**config.mk**
```make
export PLATFORM = ihp-sg13g2
export DESIGN_NAME = note_sequencer_flat
export DESIGN_NICKNAME = d
export VERILOG_FILES = /design/src/rtl/note_sequencer_if.sv /design/src/rtl/note_sequencer.sv /design/src/flat_wrapper.sv
export SDC_FILE = /design/constraint.sdc
export NUM_CORES = 1
export LEC_CHECK = 0
export BUFFER_PORTS_ARGS = -buffer_cell sg13g2_buf_1
export CAP_MARGIN = 20
export CORE_MARGIN = 17
export CORE_UTILIZATION = 31
export CTS_CLUSTER_DIAMETER = 30
export DETAILED_ROUTE_END_ITERATION = 12
export GPL_ROUTABILITY_DRIVEN = 0
export GPL_TIMING_DRIVEN = 0
export HOLD_SLACK_MARGIN = 0.06
export PLACE_DENSITY_LB_ADDON = 0.15
export SLEW_MARGIN = 20
export SYNTH_ARGS = -nofsm -noshare
export SYNTH_HDL_FRONTEND = slang
export SYNTH_SLANG_ARGS = --single-unit
```
**constraint.sdc**
```tcl
create_clock -name i_clk -period 1.3 [get_ports i_clk]
set_input_delay 0.13 -clock i_clk [delete_from_list [all_inputs] [get_ports i_clk]]
set_output_delay 0.13 -clock i_clk [all_outputs]
set_load 0.01 [all_outputs]
```
**src/rtl/note_sequencer_if.sv**
```systemverilog
// Note-sequencer bus: pattern ROM read port plus the duration-counter load handshake.
//   o_rom_addr  ROM read address              (sequencer -> ROM)
//   o_rom_rd    ROM read strobe               (sequencer -> ROM)
//   i_rom_data  ROM word {end, pitch, dur}    (ROM -> sequencer), valid the cycle after o_rom_rd
//   o_load      load request                  (sequencer -> counter)
//   o_duration  duration to load              (sequencer -> counter)
//   i_done      counter done pulse            (counter -> sequencer)
//   i_running   counter running status        (counter -> sequencer)
interface note_sequencer_if #(
    parameter int unsigned ADDR_WIDTH  = 8,
    parameter int unsigned PITCH_WIDTH = 6,
    parameter int unsigned DUR_WIDTH   = 5
);
    logic [ADDR_WIDTH-1:0]                o_rom_addr;
    logic                                 o_rom_rd;
    logic [PITCH_WIDTH+DUR_WIDTH:0]       i_rom_data;
    logic                                 o_load;
    logic [DUR_WIDTH-1:0]                 o_duration;
    logic                                 i_done;
    logic                                 i_running;

    modport master (
        output o_rom_addr, o_rom_rd, o_load, o_duration,
        input  i_rom_data, i_done, i_running
    );

    modport slave (
        input  o_rom_addr, o_rom_rd, o_load, o_duration,
        output i_rom_data, i_done, i_running
    );
endinterface

```
**src/rtl/note_sequencer.sv**
```systemverilog
// Note sequencer: walks a pattern ROM one note at a time, hands each duration to the
// duration counter and presents pitch/gate to the tone generator until the counter
// reports done. Handles end markers, looping and start/stop control.
//   i_clk, i_rst_n   clock, asynchronous active-low reset
//   i_enable         tick strobe shared with the duration counter
//   i_start/i_stop   control pulses (stop wins over start)
//   i_loop           restart at i_start_addr when an end marker is reached
//   i_start_addr     pattern start address
//   o_pitch/o_gate   current pitch, note sounding
//   o_busy           sequencer not idle
//   o_end            one-cycle pulse when playback ends at an end marker
//   bus              ROM read port and duration-counter handshake
module note_sequencer #(
    parameter int unsigned ADDR_WIDTH  = 8,
    parameter int unsigned PITCH_WIDTH = 6,
    parameter int unsigned DUR_WIDTH   = 5
) (
    input  logic                   i_clk,
    input  logic                   i_rst_n,
    input  logic                   i_enable,
    input  logic                   i_start,
    input  logic                   i_stop,
    input  logic                   i_loop,
    input  logic [ADDR_WIDTH-1:0]  i_start_addr,
    output logic [PITCH_WIDTH-1:0] o_pitch,
    output logic                   o_gate,
    output logic                   o_busy,
    output logic                   o_end,
    note_sequencer_if.master       bus
);

    typedef enum logic [2:0] {
        StIdle,
        StFetch,
        StWaitData,
        StLoad,
        StPlay
    } state_e;

    state_e                 state_q, state_d;
    logic [ADDR_WIDTH-1:0]  addr_q, addr_d;
    logic                   first_q, first_d;
    logic [PITCH_WIDTH-1:0] pitch_q, pitch_d;
    logic [DUR_WIDTH-1:0]   dur_q, dur_d;
    logic                   end_q, end_d;

    logic                   rom_end;
    logic [PITCH_WIDTH-1:0] rom_pitch;
    logic [DUR_WIDTH-1:0]   rom_dur;

    assign rom_end   = bus.i_rom_data[PITCH_WIDTH+DUR_WIDTH];
    assign rom_pitch = bus.i_rom_data[DUR_WIDTH +: PITCH_WIDTH];
    assign rom_dur   = bus.i_rom_data[0 +: DUR_WIDTH];

    always_ff @(posedge i_clk or negedge i_rst_n) begin
        if (!i_rst_n) begin
            state_q <= StIdle;
            addr_q  <= '0;
            first_q <= 1'b0;
            pitch_q <= '0;
            dur_q   <= '0;
            end_q   <= 1'b0;
        end else begin
            state_q <= state_d;
            addr_q  <= addr_d;
            first_q <= first_d;
            pitch_q <= pitch_d;
            dur_q   <= dur_d;
            end_q   <= end_d;
        end
    end

    always_comb begin
        state_d = state_q;
        addr_d  = addr_q;
        first_d = first_q;
        pitch_d = pitch_q;
        dur_d   = dur_q;
        end_d   = 1'b0;

        if (i_stop) begin
            // The counter is left to run out; the next load waits on i_running.
            state_d = StIdle;
        end else if (i_start) begin
            addr_d  = i_start_addr;
            first_d = 1'b1;
            state_d = StFetch;
        end else begin
            unique case (state_q)
                StIdle: ;
                StFetch: state_d = StWaitData;
                StWaitData: begin
                    if (rom_end) begin
                        // An end marker as the first word is an empty pattern: never loop on it.
                        if (first_q || !i_loop) begin
                            end_d   = 1'b1;
                            state_d = StIdle;
                        end else begin
                            addr_d  = i_start_addr;
                            first_d = 1'b1;
                            state_d = StFetch;
                        end
                    end else begin
                        pitch_d = rom_pitch;
                        dur_d   = rom_dur;
                        first_d = 1'b0;
                        state_d = StLoad;
                    end
                end
                // The counter takes the load on an enabled tick while it is idle.
                StLoad: if (i_enable && !bus.i_running) state_d = StPlay;
                StPlay: begin
                    if (bus.i_done) begin
                        addr_d  = addr_q + ADDR_WIDTH'(1);
                        state_d = StFetch;
                    end
                end
                default: state_d = StIdle;
            endcase
        end
    end

    assign bus.o_rom_addr = addr_q;
    assign bus.o_rom_rd   = (state_q == StFetch);
    assign bus.o_load     = (state_q == StLoad);
    assign bus.o_duration = dur_q;
    assign o_pitch        = pitch_q;
    assign o_gate         = (state_q == StPlay) && (pitch_q != '0);
    assign o_busy         = (state_q != StIdle);
    assign o_end          = end_q;

endmodule

```
**src/flat_wrapper.sv**
```systemverilog
// flat-port wrapper written by rule: the top's interface ports become plain ports
module note_sequencer_flat 
#(
    parameter int unsigned ADDR_WIDTH  = 8,
    parameter int unsigned PITCH_WIDTH = 6,
    parameter int unsigned DUR_WIDTH   = 5
)
  (i_clk, i_rst_n, i_enable, i_start, i_stop, i_loop, i_start_addr, o_pitch, o_gate, o_busy, o_end, bus_o_rom_addr, bus_o_rom_rd, bus_o_load, bus_o_duration, bus_i_rom_data, bus_i_done, bus_i_running);
  note_sequencer_if #(.ADDR_WIDTH(ADDR_WIDTH), .PITCH_WIDTH(PITCH_WIDTH), .DUR_WIDTH(DUR_WIDTH)) bus_i ();
  input  logic i_clk;
  input  logic i_rst_n;
  input  logic i_enable;
  input  logic i_start;
  input  logic i_stop;
  input  logic i_loop;
  input  logic [ADDR_WIDTH-1:0] i_start_addr;
  output logic [PITCH_WIDTH-1:0] o_pitch;
  output logic o_gate;
  output logic o_busy;
  output logic o_end;
  output wire logic [$bits(bus_i.o_rom_addr)-1:0] bus_o_rom_addr;
  output wire logic [$bits(bus_i.o_rom_rd)-1:0] bus_o_rom_rd;
  output wire logic [$bits(bus_i.o_load)-1:0] bus_o_load;
  output wire logic [$bits(bus_i.o_duration)-1:0] bus_o_duration;
  input wire logic [$bits(bus_i.i_rom_data)-1:0] bus_i_rom_data;
  input wire logic [$bits(bus_i.i_done)-1:0] bus_i_done;
  input wire logic [$bits(bus_i.i_running)-1:0] bus_i_running;
  assign bus_o_rom_addr = bus_i.o_rom_addr;
  assign bus_o_rom_rd = bus_i.o_rom_rd;
  assign bus_o_load = bus_i.o_load;
  assign bus_o_duration = bus_i.o_duration;
  assign bus_i.i_rom_data = bus_i_rom_data;
  assign bus_i.i_done = bus_i_done;
  assign bus_i.i_running = bus_i_running;
  note_sequencer #(.ADDR_WIDTH(ADDR_WIDTH), .PITCH_WIDTH(PITCH_WIDTH), .DUR_WIDTH(DUR_WIDTH)) u_core (.i_clk(i_clk), .i_rst_n(i_rst_n), .i_enable(i_enable), .i_start(i_start), .i_stop(i_stop), .i_loop(i_loop), .i_start_addr(i_start_addr), .o_pitch(o_pitch), .o_gate(o_gate), .o_busy(o_busy), .o_end(o_end), .bus(bus_i));
endmodule
```
# After elaboration in Yosys (flattened, before gate mapping)
# Index checks and enable logic that the tools add are counted.
dict set report word_totals {
  register_bits 24
  in_bits 28
  out_inout_bits 24
}
dict set report op_classes {
  addsub 1
  eq_ne 11
  muxes 21
  bitwise_logic 3
  reduce_logical 14
}
# operator count
set ops {}
lappend ops {{two-way mux 8 bit} 4}
lappend ops {{case mux 8 bit (2 select lines)} 1}
lappend ops {{inequality test 3 bit (second input constant)} 5}
lappend ops {{case mux 3 bit (5 select lines)} 1}
lappend ops {{two-way mux 3 bit} 4}
lappend ops {{two-way mux 1 bit} 10}
lappend ops {{adder 8 x 1 -> 8 bit (second input constant)} 1}
lappend ops {{== test 3 x 2 -> 1 bit (second input constant)} 2}
lappend ops {{AND reduction 3 bit} 2}
lappend ops {{nonzero test 3 bit} 2}
lappend ops {{nonzero test 6 bit} 1}
lappend ops {{AND reduction 5 bit} 1}
lappend ops {{inequality test 4 x 3 -> 1 bit (second input constant)} 1}
lappend ops {{inequality test 4 bit (second input constant)} 1}
lappend ops {{AND reduction 4 bit} 1}
lappend ops {{== test 3 x 1 -> 1 bit (second input constant)} 1}
lappend ops {{== test 3 bit (second input constant)} 1}
lappend ops {{zero test 3 bit} 1}
lappend ops {{inverter 1 bit} 3}
lappend ops {{logical AND 1 bit} 2}
lappend ops {{zero test 1 bit} 2}
lappend ops {{two-way mux 2 bit} 1}
lappend ops {{nonzero test 2 bit} 1}
lappend ops {{logical OR 1 bit} 1}

# Depth between registers and ports, before layout
# Gate-level depths: netlist (run 1).
dict set report depth {
  word_depth 7
  mapped_depth 7
}

# Worst setup path before layout (run 1)
# OpenSTA, ideal clock, no wires.
dict set report synth_path {
  path_kind {register to register}
  startpoint {register u_core.addr_q[0], in the netlist u_core.bus.o_rom_addr[0]}
  endpoint {register u_core.addr_q[7], in the netlist u_core.bus.o_rom_addr[7]}
  t_arrival_ps 941
  slack_ps 240
  path_stages_with_launch 7
  path_buffers 1
  synth_period_minus_slack_ps 1060
  path_cell_list {dfrbpq_1 > and3_1 > buf_2 > and4_1 > a21o_1 > a21oi_1 > a21o_1}
}
dict set report synth_between {
  elab_chain_cells 4
}
# element line_no
set synth_rtl {}
lappend synth_rtl {{start: declaration} note_sequencer.sv:41} ;# logic [ADDR_WIDTH-1:0] addr_q, addr_d;
lappend synth_rtl {{start signal: assignment} note_sequencer.sv:65} ;# addr_q <= addr_d;
lappend synth_rtl {{adder 8 x 1 -> 8 bit} note_sequencer.sv:114} ;# addr_d = addr_q + ADDR_WIDTH'(1);
lappend synth_rtl {{two-way mux 8 bit} note_sequencer.sv:113} ;# if (bus.i_done) begin
lappend synth_rtl {{case mux 8 bit (2 select lines)} note_sequencer.sv:89} ;# unique case (state_q)
lappend synth_rtl {{two-way mux 8 bit} note_sequencer.sv:84} ;# end else if (i_start) begin
# No other way between the ends. The select of a mux whose other input is x is not followed.
# A chain may end at the register's enable or synchronous reset.

# Worst setup path in the final report (run 1)
# Ends and elaborated chain as after synthesis.

==> results of run 1 <==
## power groups by stage
| stage | clock [mW] | combinational, mW | sequential (mW) |
|---|---|---|---|
| 5_1_grt | 0.333 | 0.235 | 1.15 |
| 6_report | 0.298 | 0.209 | 1.14 |
| 3_3_place_gp | 0 | 0.203 | 1.15 |
| 4_1_cts | 0.310 | 0.213 | 1.14 |
| 3_5_place_dp | 0 | 0.208 | 1.15 |
| 2_1_floorplan | 0 | 0.0930 | 1.16 |
## flip-flops by register name, indices dropped and copies added, names as in the netlist
register,cells
u_core.bus.o_duration,5
u_core.bus.o_rom_addr,8
u_core.first_q,1
u_core.o_end,1
u_core.o_pitch,6
u_core.state_q,3
## cell type report
type | count | area (sq um)
Fill cell | 466 | 4295
Sequential cell | 24 | 1178
Multi-Input combinational cell | 88 | 958.0
Timing Repair Buffer | 61 | 466.3
Buffer | 7 | 127.0
Clock buffer | 5 | 72.58
Inverter | 9 | 48.99
## per-layer routing
layer / wire (microns) / GRT usage, % / share of wire, % / up-vias
Metal5: 3 / 0 / 0.061 / -
Metal4: 66 / 0 / 1.3 / 2
Metal3: 2340 / 7.845 / 48 / 25
Metal2: 2509 / 11.87 / 51 / 518
Metal1: - / - / - / 609
## synthesized netlist by cell type (all sizes together)
cell    number  area, sq um
and4         1        14.52
nand3b       1        12.70
nor4         4        54.43
mux2        11        199.6
nand2        6        43.55
nor2         6        43.55
inv          9        48.99
a21oi       11        105.2
a22oi        6        65.09
buf          7        127.0
o21ai       11        99.79
nor3         4        36.29
and3         2        25.40
a21o         5        63.50
nand3        8        72.58
dfrbpq      24         1176
nand2b       4        36.29
nor2b        4        39.92
nand4        3        32.66
and2         1        9.072
## timing repair
item,4_1_cts,5_1_grt
endpoints found under the setup margin,14,15
hold endpoints to repair,1,0
pin swaps,2,1
hold buffers,1,0
resized for setup,3,5
setup buffers,2,0
## through the flow
stage	util, %	setup TNS, ns	cells	instance area [sq um]	hold slack (ns)
finish	39.89	0	194	2850	0.1323
global route	39.89	0	194	2850	0.1224
CTS	39.74	0	194	2840	0.1276
detailed placement	38.17	-1.226	186	2727	0.2519
global placement	37.35	0	178	2669	0.2609
floorplan	-	0	128	2306	0.1887
## how the worst max path moves through the flow
stage,start,end,slack [ns]
6_report,u_core.bus.o_rom_addr[0],u_core.bus.o_rom_addr[7],0.09
3_5_place_dp,u_core.state_q[1],u_core.o_pitch[3],-0.12
5_1_grt,u_core.bus.o_rom_addr[0],u_core.bus.o_rom_addr[7],0.002
3_3_place_gp,u_core.state_q[1],u_core.bus.o_rom_addr[1],0.09
4_1_cts,u_core.state_q[2],u_core.bus.o_duration[4],0.005
2_1_floorplan,u_core.bus.o_rom_addr[0],u_core.bus.o_rom_addr[7],0.24
## cell families (layout without fill, tap and decap cells)
kind of cell | after synthesis | count (layout) | synth area share, %
simple gates | 44 | 44 | 18.26
buf+inv | 16 | 82 | 7.633
flops | 24 | 24 | 50.99
compound gates | 33 | 33 | 14.47
mux | 11 | 11 | 8.655
==> metrics.cfg, run 1 <==
[run_status]
outcome = completed

[logic_synthesis]
ys_seq_elements = 24
post_synth.cell_area_avg_sq_um = 18.02
yosysWarnings = 1
syn_inst = 128
synth_seq_area_share_pct = 50.99
syn-num-nets = 156
ys_types = 25
syn-cell-area_sq_um = 2306

[cts]
clkSlewWorstSetupHoldPaths_ns = 0.05
clock-sinks = 24
clockRootBuffer = buf_4
htree_levels = 2
cts_tree = done
numCtsBuffers = 5
clockBufferDepth = 2
clk_latency_ns = 0.19

[power_and_ir_drop]
p_switching_mw = 0.3059
p_clk_share_pct = 18.1
max-vdd-ir-drop_uv = 3382
p_sw_share_pct = 18.57
comb_power_share_pct = 12.7
power_density_nw_per_um2 = 577.9
p_int_mw = 1.341
power_mw = 1.647
p_seq_share_pct = 69.2
power_leakage_nw = 280.0

[detailed_routing]
drtPass1Iterations = 4
viasPerCell = 5.948
vias = 1154
dr.first_iter.drc_count = 37
postRouteAntennaNets = 0
drt_wl_total_microns = 4920
route.detailed.drc = 0
wire_per_inst_microns = 25.36

[cells_and_area]
diodes = 0
nets = 224
final_common_cell = buf_1
syn_to_final_growth_pct = 23.60
mostFrequentLayoutCells = buf_1, dfrbpq_1, mux2_1, o21ai_1, a21oi_1
drive_gt1_share_pct = 11.34

[timing]
timing.final.ws_setup_ns = 0.08978
fmax_ghz = 0.8263
hold_viol = 0
rsz0062_at_grt = no
final.min_clock_period_ns = 1.210
tightest_slew_ns = 0.2389
final.setup_skew_ns = 0.002528
slew_headroom_pct = 90.47
post-route-period-util_pct = 93.09
drv_fanout = 0
maxSlewViolCount = 0
finalSetupViolCount = 0

[setup_path]
worst-path-stages = 6
cp.required_ns = 1.38
critPathKind = reg -> reg
ff2ff_setup_slack_ns = 0.09
start_kind = register
r2r-start = u_core.bus.o_rom_addr[0]
crit_fanout = 7
worst_path_max_delay_cell = dfrbpq_1
timing.rr.end = u_core.bus.o_rom_addr[7]
crit_arrival_ns = 1.29
reg2reg_depth = 6
cp_cell_sequence = and3_1 -> buf_2 -> and4_1 -> nand4_1 -> o21ai_1 -> a21o_1
critPathCaptureType = register
path_buf_inv = 1
worst_path_dominant_cell_family = simple AND/OR/NAND/NOR gates
max_stage_delay_ns = 0.26

[worst_hold_path]
worstHoldStart = bus_i_rom_data[2]
worstHoldEndpoint = u_core.bus.o_duration[2]
hold_class = in -> reg
worst_hold_path.num_cells = 2

[global_routing]
grt_max_degree = 9
grt_pass1_wl_microns = 7790
antenna_found_initial = 0
grt_overflow_total = 0
grt_pass1_vias = 1227
grt_use_total_pct = 4.815

[placement]
pre_cts_slack_ns = -0.1169
post-dp-hpwl_microns = 3917
portBuffers = 50

[job]
cap_violations = 0

[floorplanning]
num_rows = 22
die_w_microns = 120.3
fp.dieH_microns = 120.3
tap_cells = 0
start_util_pct = 32.28
dieArea_sq_um = 14460
coreArea_sq_um = 7145
pin_count = 52

Note: power is estimated with default switching activity, not from simulation.
==> run 2, diff against run 1 <==
==> constraint.sdc (replaced) <==
create_clock -name i_clk -period 1.3 [get_ports i_clk]
set_input_delay 0.26 -clock i_clk [delete_from_list [all_inputs] [get_ports i_clk]]
set_output_delay 0.26 -clock i_clk [all_outputs]
set_load 0.01 [all_outputs]
==> metrics.cfg, run 2 (same netlist as run 1, synthesis figures left out) <==
[timing]
final.min_clock_period_ns = 1.210  ; +0.0000001000 ns
rsz0062_at_grt = no
timing.final.ws_setup_ns = 0.08978  ; -0.0000001000 ns
fmax_ghz = 0.8263  ; unchanged
hold_viol = 0  ; unchanged
final.setup_skew_ns = 0.002551  ; +0.00002387 ns
slew_headroom_pct = 90.46  ; about the same
post-route-period-util_pct = 93.09  ; about the same
drv_fanout = 0  ; unchanged
tightest_slew_ns = 0.2391  ; +0.0002067 ns
maxSlewViolCount = 0  ; unchanged
finalSetupViolCount = 0  ; unchanged

[placement]
portBuffers = 50  ; unchanged
placed_cells = 186  ; unchanged
pre_cts_slack_ns = -0.1183  ; -0.001335 ns
post-dp-hpwl_microns = 3917  ; unchanged

[global_routing]
antenna_found_initial = 0  ; unchanged
grt_pass1_wl_microns = 7761  ; -0.37%
grt_use_total_pct = 4.794  ; -0.021 points
grt_overflow_total = 0  ; unchanged
grt_max_degree = 9  ; unchanged
grt_pass1_vias = 1221  ; -0.49%

[floorplanning]
tap_cells = 0  ; unchanged
start_util_pct = 32.28  ; unchanged
dieArea_sq_um = 14460  ; unchanged
pin_count = 52  ; unchanged
coreArea_sq_um = 7145  ; unchanged
die_w_microns = 120.3  ; unchanged
num_rows = 22  ; unchanged
fp.dieH_microns = 120.3  ; unchanged

[cells_and_area]
drive_gt1_share_pct = 11.40  ; +0.059 points
layout.cells.non_filler = 193  ; -0.52%
mostFrequentLayoutCells = buf_1, dfrbpq_1, mux2_1, o21ai_1, a21oi_1
final_util_pct = 39.66  ; -0.23 points
largest_reg_flops = 8  ; unchanged
nets = 223  ; -0.45%
diodes = 0  ; unchanged
syn_to_final_growth_pct = 22.90
final_common_cell = buf_1
nFillCells = 466  ; unchanged

[worst_hold_path]
hold_class = in -> reg
worstHoldEndpoint = u_core.state_q[0]
worst_hold_path.num_cells = 2  ; unchanged
worstHoldStart = i_stop

[detailed_routing]
postRouteAntennaNets = 0  ; unchanged
drtPass1Iterations = 4  ; unchanged
drt_wl_total_microns = 4915  ; -0.10%
vias = 1146  ; -0.69%
route.detailed.drc = 0  ; unchanged
viasPerCell = 5.938  ; -0.18%
dr.first_iter.drc_count = 42  ; +14%
wire_per_inst_microns = 25.47  ; +0.42%

[power_and_ir_drop]
p_clk_share_pct = 18.1  ; about the same
p_sw_share_pct = 18.61  ; +0.036 points
power_leakage_nw = 280.8  ; +0.28%
p_int_mw = 1.339  ; -0.12%
p_seq_share_pct = 69.3  ; about the same
max-vdd-ir-drop_uv = 3382  ; unchanged
power_density_nw_per_um2 = 580.7  ; +0.50%
power_mw = 1.646  ; about the same
p_switching_mw = 0.3063  ; +0.12%
comb_power_share_pct = 12.6  ; about the same

[setup_path]
critPathCaptureType = register
critPathKind = reg -> reg
crit_arrival_ns = 1.29  ; about the same
reg2reg_depth = 6  ; unchanged
r2r-start = u_core.bus.o_rom_addr[0]
crit_fanout = 7  ; unchanged
ff2ff_setup_slack_ns = 0.09  ; about the same
timing.rr.end = u_core.bus.o_rom_addr[7]
cp.required_ns = 1.38  ; about the same
start_kind = register

[cts]
numCtsBuffers = 5  ; unchanged
clkSlewWorstSetupHoldPaths_ns = 0.05  ; about the same
clock-sinks = 24  ; unchanged
clockBufferDepth = 2  ; unchanged
cts_tree = done
clk_latency_ns = 0.19  ; about the same
clockRootBuffer = buf_4
htree_levels = 2  ; unchanged

[job]
cap_violations = 0  ; unchanged

[run_status]
outcome = completed

## run 2: cell count changes in the layout (fill, tap and decap cells not counted), sizes merged
cell         delta
dlygate4sd3     -1
## run 2: worst max-delay path, stage by stage, from the launching register on
cell and delay (ns):
dfrbpq_1 0.26, and3_1 0.15, buf_2 0.11, and4_1 0.25
nand4_1 0.15, o21ai_1 0.06, a21o_1 0.11
## run 2: worst max-delay path by stage
stage,depth (start not counted),endpoint,slack (ns),startpoint
floorplan,6,u_core.bus.o_rom_addr[7],0.24,u_core.bus.o_rom_addr[0]
global placement,7,u_core.bus.o_rom_addr[1],0.07,i_loop
detailed placement,8,u_core.bus.o_rom_addr[6],-0.12,i_loop
CTS,7,u_core.bus.o_duration[4],0.005,u_core.state_q[2]
global route,6,u_core.bus.o_rom_addr[7],0.002,u_core.bus.o_rom_addr[0]
finish,6,u_core.bus.o_rom_addr[7],0.09,u_core.bus.o_rom_addr[0]
## run 2: cell type report
| type | instances | area [sq um] | area share [%] |
|---|---|---|---|
| inverters | 9 | 48.99 | 1.729 |
| multi-input cells | 88 | 958.0 | 33.80 |
| plain buffers | 7 | 127.0 | 4.481 |
| clock buffers | 5 | 72.58 | 2.561 |
| flip-flops and latches | 24 | 1178 | 41.55 |
| repair buffers | 60 | 450.0 | 15.88 |
## run 2: repair_timing
item,in CTS,in global routing
setup buffers,2,0
pin swaps,2,1
resized for setup,3,5
endpoints found under the setup margin,14,15
hold buffers,0,0
## run 2: stage by stage
stage,TNS (ns),area [sq um],hold WS (ns)
after floorplan,0,2306,0.2864
after global placement,0,2669,0.2852
after detailed placement,-1.451,2727,0.2519
after CTS,0,2823,0.1844
after global routing,0,2834,0.1801
final,0,2834,0.1911
## run 2: power groups by stage
stage / registers, mW / clock network [mW] / logic, mW
final: 1.14 / 0.298 / 0.207
after global routing: 1.15 / 0.333 / 0.232
after CTS: 1.14 / 0.310 / 0.211
after detailed placement: 1.15 / 0 / 0.208
after global placement: 1.15 / 0 / 0.203
after floorplan: 1.16 / 0 / 0.0930
## run 2: layer usage
layer / vias up / global-route usage (%) / routed length, microns
Metal5: - / 0 / 3
Metal4: 2 / 0 / 60
Metal3: 23 / 7.820 / 2336
Metal2: 514 / 11.80 / 2515
Metal1: 607 / - / -
==> run 3, diff against run 2 <==
Settings changed: RECOVER_POWER from default to 100.
==> metrics.cfg, run 3 (same netlist as run 1, synthesis figures left out) <==
[run_status]
outcome = completed

[cts]
clockBufferDepth = 2  ; unchanged
clkSlewWorstSetupHoldPaths_ns = 0.05  ; about the same
clock-sinks = 24  ; unchanged
clockRootBuffer = buf_4
cts_tree = done
htree_levels = 2  ; unchanged
clk_latency_ns = 0.19  ; about the same
numCtsBuffers = 5  ; unchanged

[timing]
post-route-period-util_pct = 93.23  ; +0.13 points
slew_headroom_pct = 90.46  ; about the same
finalSetupViolCount = 0  ; unchanged
tightest_slew_ns = 0.2391  ; +0.00001073 ns
final.min_clock_period_ns = 1.212  ; +0.001711 ns
fmax_ghz = 0.8251  ; -0.14%
drv_fanout = 0  ; unchanged
maxSlewViolCount = 0  ; unchanged
final.setup_skew_ns = 0.002553  ; +0.000001790 ns
hold_viol = 0  ; unchanged
tns_ns = 0  ; unchanged
rsz0062_at_grt = no
fin_hold_ws_ns = 0.1911  ; -0.00004100 ns

[setup_path]
crit_fanout = 7  ; unchanged
cp.required_ns = 1.38  ; about the same
worst_path_dominant_cell_family = simple AND/OR/NAND/NOR gates
timing.rr.end = u_core.bus.o_rom_addr[7]
critPathCaptureType = register
start_kind = register
r2r-start = u_core.bus.o_rom_addr[0]
ff2ff_setup_slack_ns = 0.09  ; about the same
crit_arrival_ns = 1.29  ; about the same
reg2reg_depth = 6  ; unchanged
cp_cell_sequence = and3_1 -> buf_2 -> and4_1 -> nand4_1 -> o21ai_1 -> a21o_1
max_stage_delay_ns = 0.26  ; about the same
worst_path_max_delay_cell = dfrbpq_1
path_buf_inv = 1  ; unchanged
critPathKind = reg -> reg

[global_routing]
grt_pass1_vias = 1221  ; unchanged
grt_overflow_total = 0  ; unchanged
grt_max_degree = 9  ; unchanged
grt_pass1_wl_microns = 7761  ; unchanged
grt_use_total_pct = 4.794  ; unchanged
antenna_found_initial = 0  ; unchanged

[worst_hold_path]
worst_hold_path.num_cells = 2  ; unchanged
worstHoldStart = i_stop
hold_class = in -> reg
worstHoldEndpoint = u_core.state_q[0]

[power_and_ir_drop]
max-vdd-ir-drop_uv = 3370  ; -0.36%
power_leakage_nw = 281.2  ; +0.12%
power_mw = 1.643  ; -0.18%
power_density_nw_per_um2 = 581.9  ; +0.20%

[cells_and_area]
largest_reg_flops = 8  ; unchanged
final_common_cell = buf_1
drive_gt1_share_pct = 10.88  ; -0.52 points
diodes = 0  ; unchanged
mostFrequentLayoutCells = buf_1, dfrbpq_1, mux2_1, o21ai_1, a21oi_1
nets = 223  ; unchanged
syn_to_final_growth_pct = 22.42

[detailed_routing]
drtPass1Iterations = 4  ; unchanged
wl_metal4_microns = 58  ; -3.3%
metal3_length_microns = 2321  ; -0.64%
vias = 1141  ; -0.44%
postRouteAntennaNets = 0  ; unchanged
route.detailed.drc = 0  ; unchanged
viasPerCell = 5.912  ; -0.44%
drt_wl_total_microns = 4902  ; -0.26%
wire_per_inst_microns = 25.40  ; -0.26%
wl_metal2_microns = 2522  ; +0.28%
dr.first_iter.drc_count = 36  ; -14%

[floorplanning]
coreArea_sq_um = 7145  ; unchanged
fp.dieH_microns = 120.3  ; unchanged
pin_count = 52  ; unchanged
num_rows = 22  ; unchanged
die_w_microns = 120.3  ; unchanged
tap_cells = 0  ; unchanged
start_util_pct = 32.28  ; unchanged
dieArea_sq_um = 14460  ; unchanged

[placement]
portBuffers = 50  ; unchanged
post-dp-hpwl_microns = 3917  ; unchanged

[job]
cap_violations = 0  ; unchanged

[run 3: final cells by class]
cell class,count,area (sq um)
Fill cell,466,4322
Sequential cell,24,1178
Multi-Input combinational cell,88,958.0
Timing Repair Buffer,60,448.2
Buffer,7,117.9
Clock buffer,5,72.58
Inverter,9,48.99
[run 3: worst max path at each step]
stage | start | end | slack [ns] | cells after the start
after floorplan | u_core.bus.o_rom_addr[0] | u_core.bus.o_rom_addr[7] | 0.24 | 6
after global placement | i_loop | u_core.bus.o_rom_addr[1] | 0.07 | 7
after detailed placement | i_loop | u_core.bus.o_rom_addr[6] | -0.12 | 8
after CTS | u_core.state_q[2] | u_core.bus.o_duration[4] | 0.005 | 7
after global routing | u_core.bus.o_rom_addr[0] | u_core.bus.o_rom_addr[7] | 0.002 | 6
final | u_core.bus.o_rom_addr[0] | u_core.bus.o_rom_addr[7] | 0.09 | 6
[run 3: per-layer routing]
| layer | global-route usage, % | up-vias | share of wire, % |
|---|---|---|---|
| Metal1 | - | 607 | - |
| Metal2 | 11.80 | 514 | 51 |
| Metal3 | 7.820 | 20 | 47 |
| Metal4 | 0 | 0 | 1.2 |
| Metal5 | 0 | - | 0 |
[run 3: repair_timing]
action	in CTS	in global routing
setup endpoints to repair	14	15
setup buffers	2	0
resized for setup	3	5
pin swaps	2	1
hold buffers	0	0
[run 3: power breakdown]
| part | switching (mW) | internal, mW | total, mW |
|---|---|---|---|
| logic | 0.106 | 0.0988 | 0.205 |
| clock network | 0.156 | 0.142 | 0.298 |
| registers | 0.0433 | 1.10 | 1.14 |
| total | 0.305 | 1.34 | 1.64 |
[run 3: through the flow]
step	setup WS [ns]	std cells	instance area (sq um)	utilization [%]
floorplan	0.2396	128	2306	-
global placement	0.07319	178	2669	37.35
CTS	0.004975	193	2823	39.51
finish	0.08806	193	2823	39.51
detailed placement	-0.1183	186	2727	38.17
global route	0.001936	193	2823	39.51
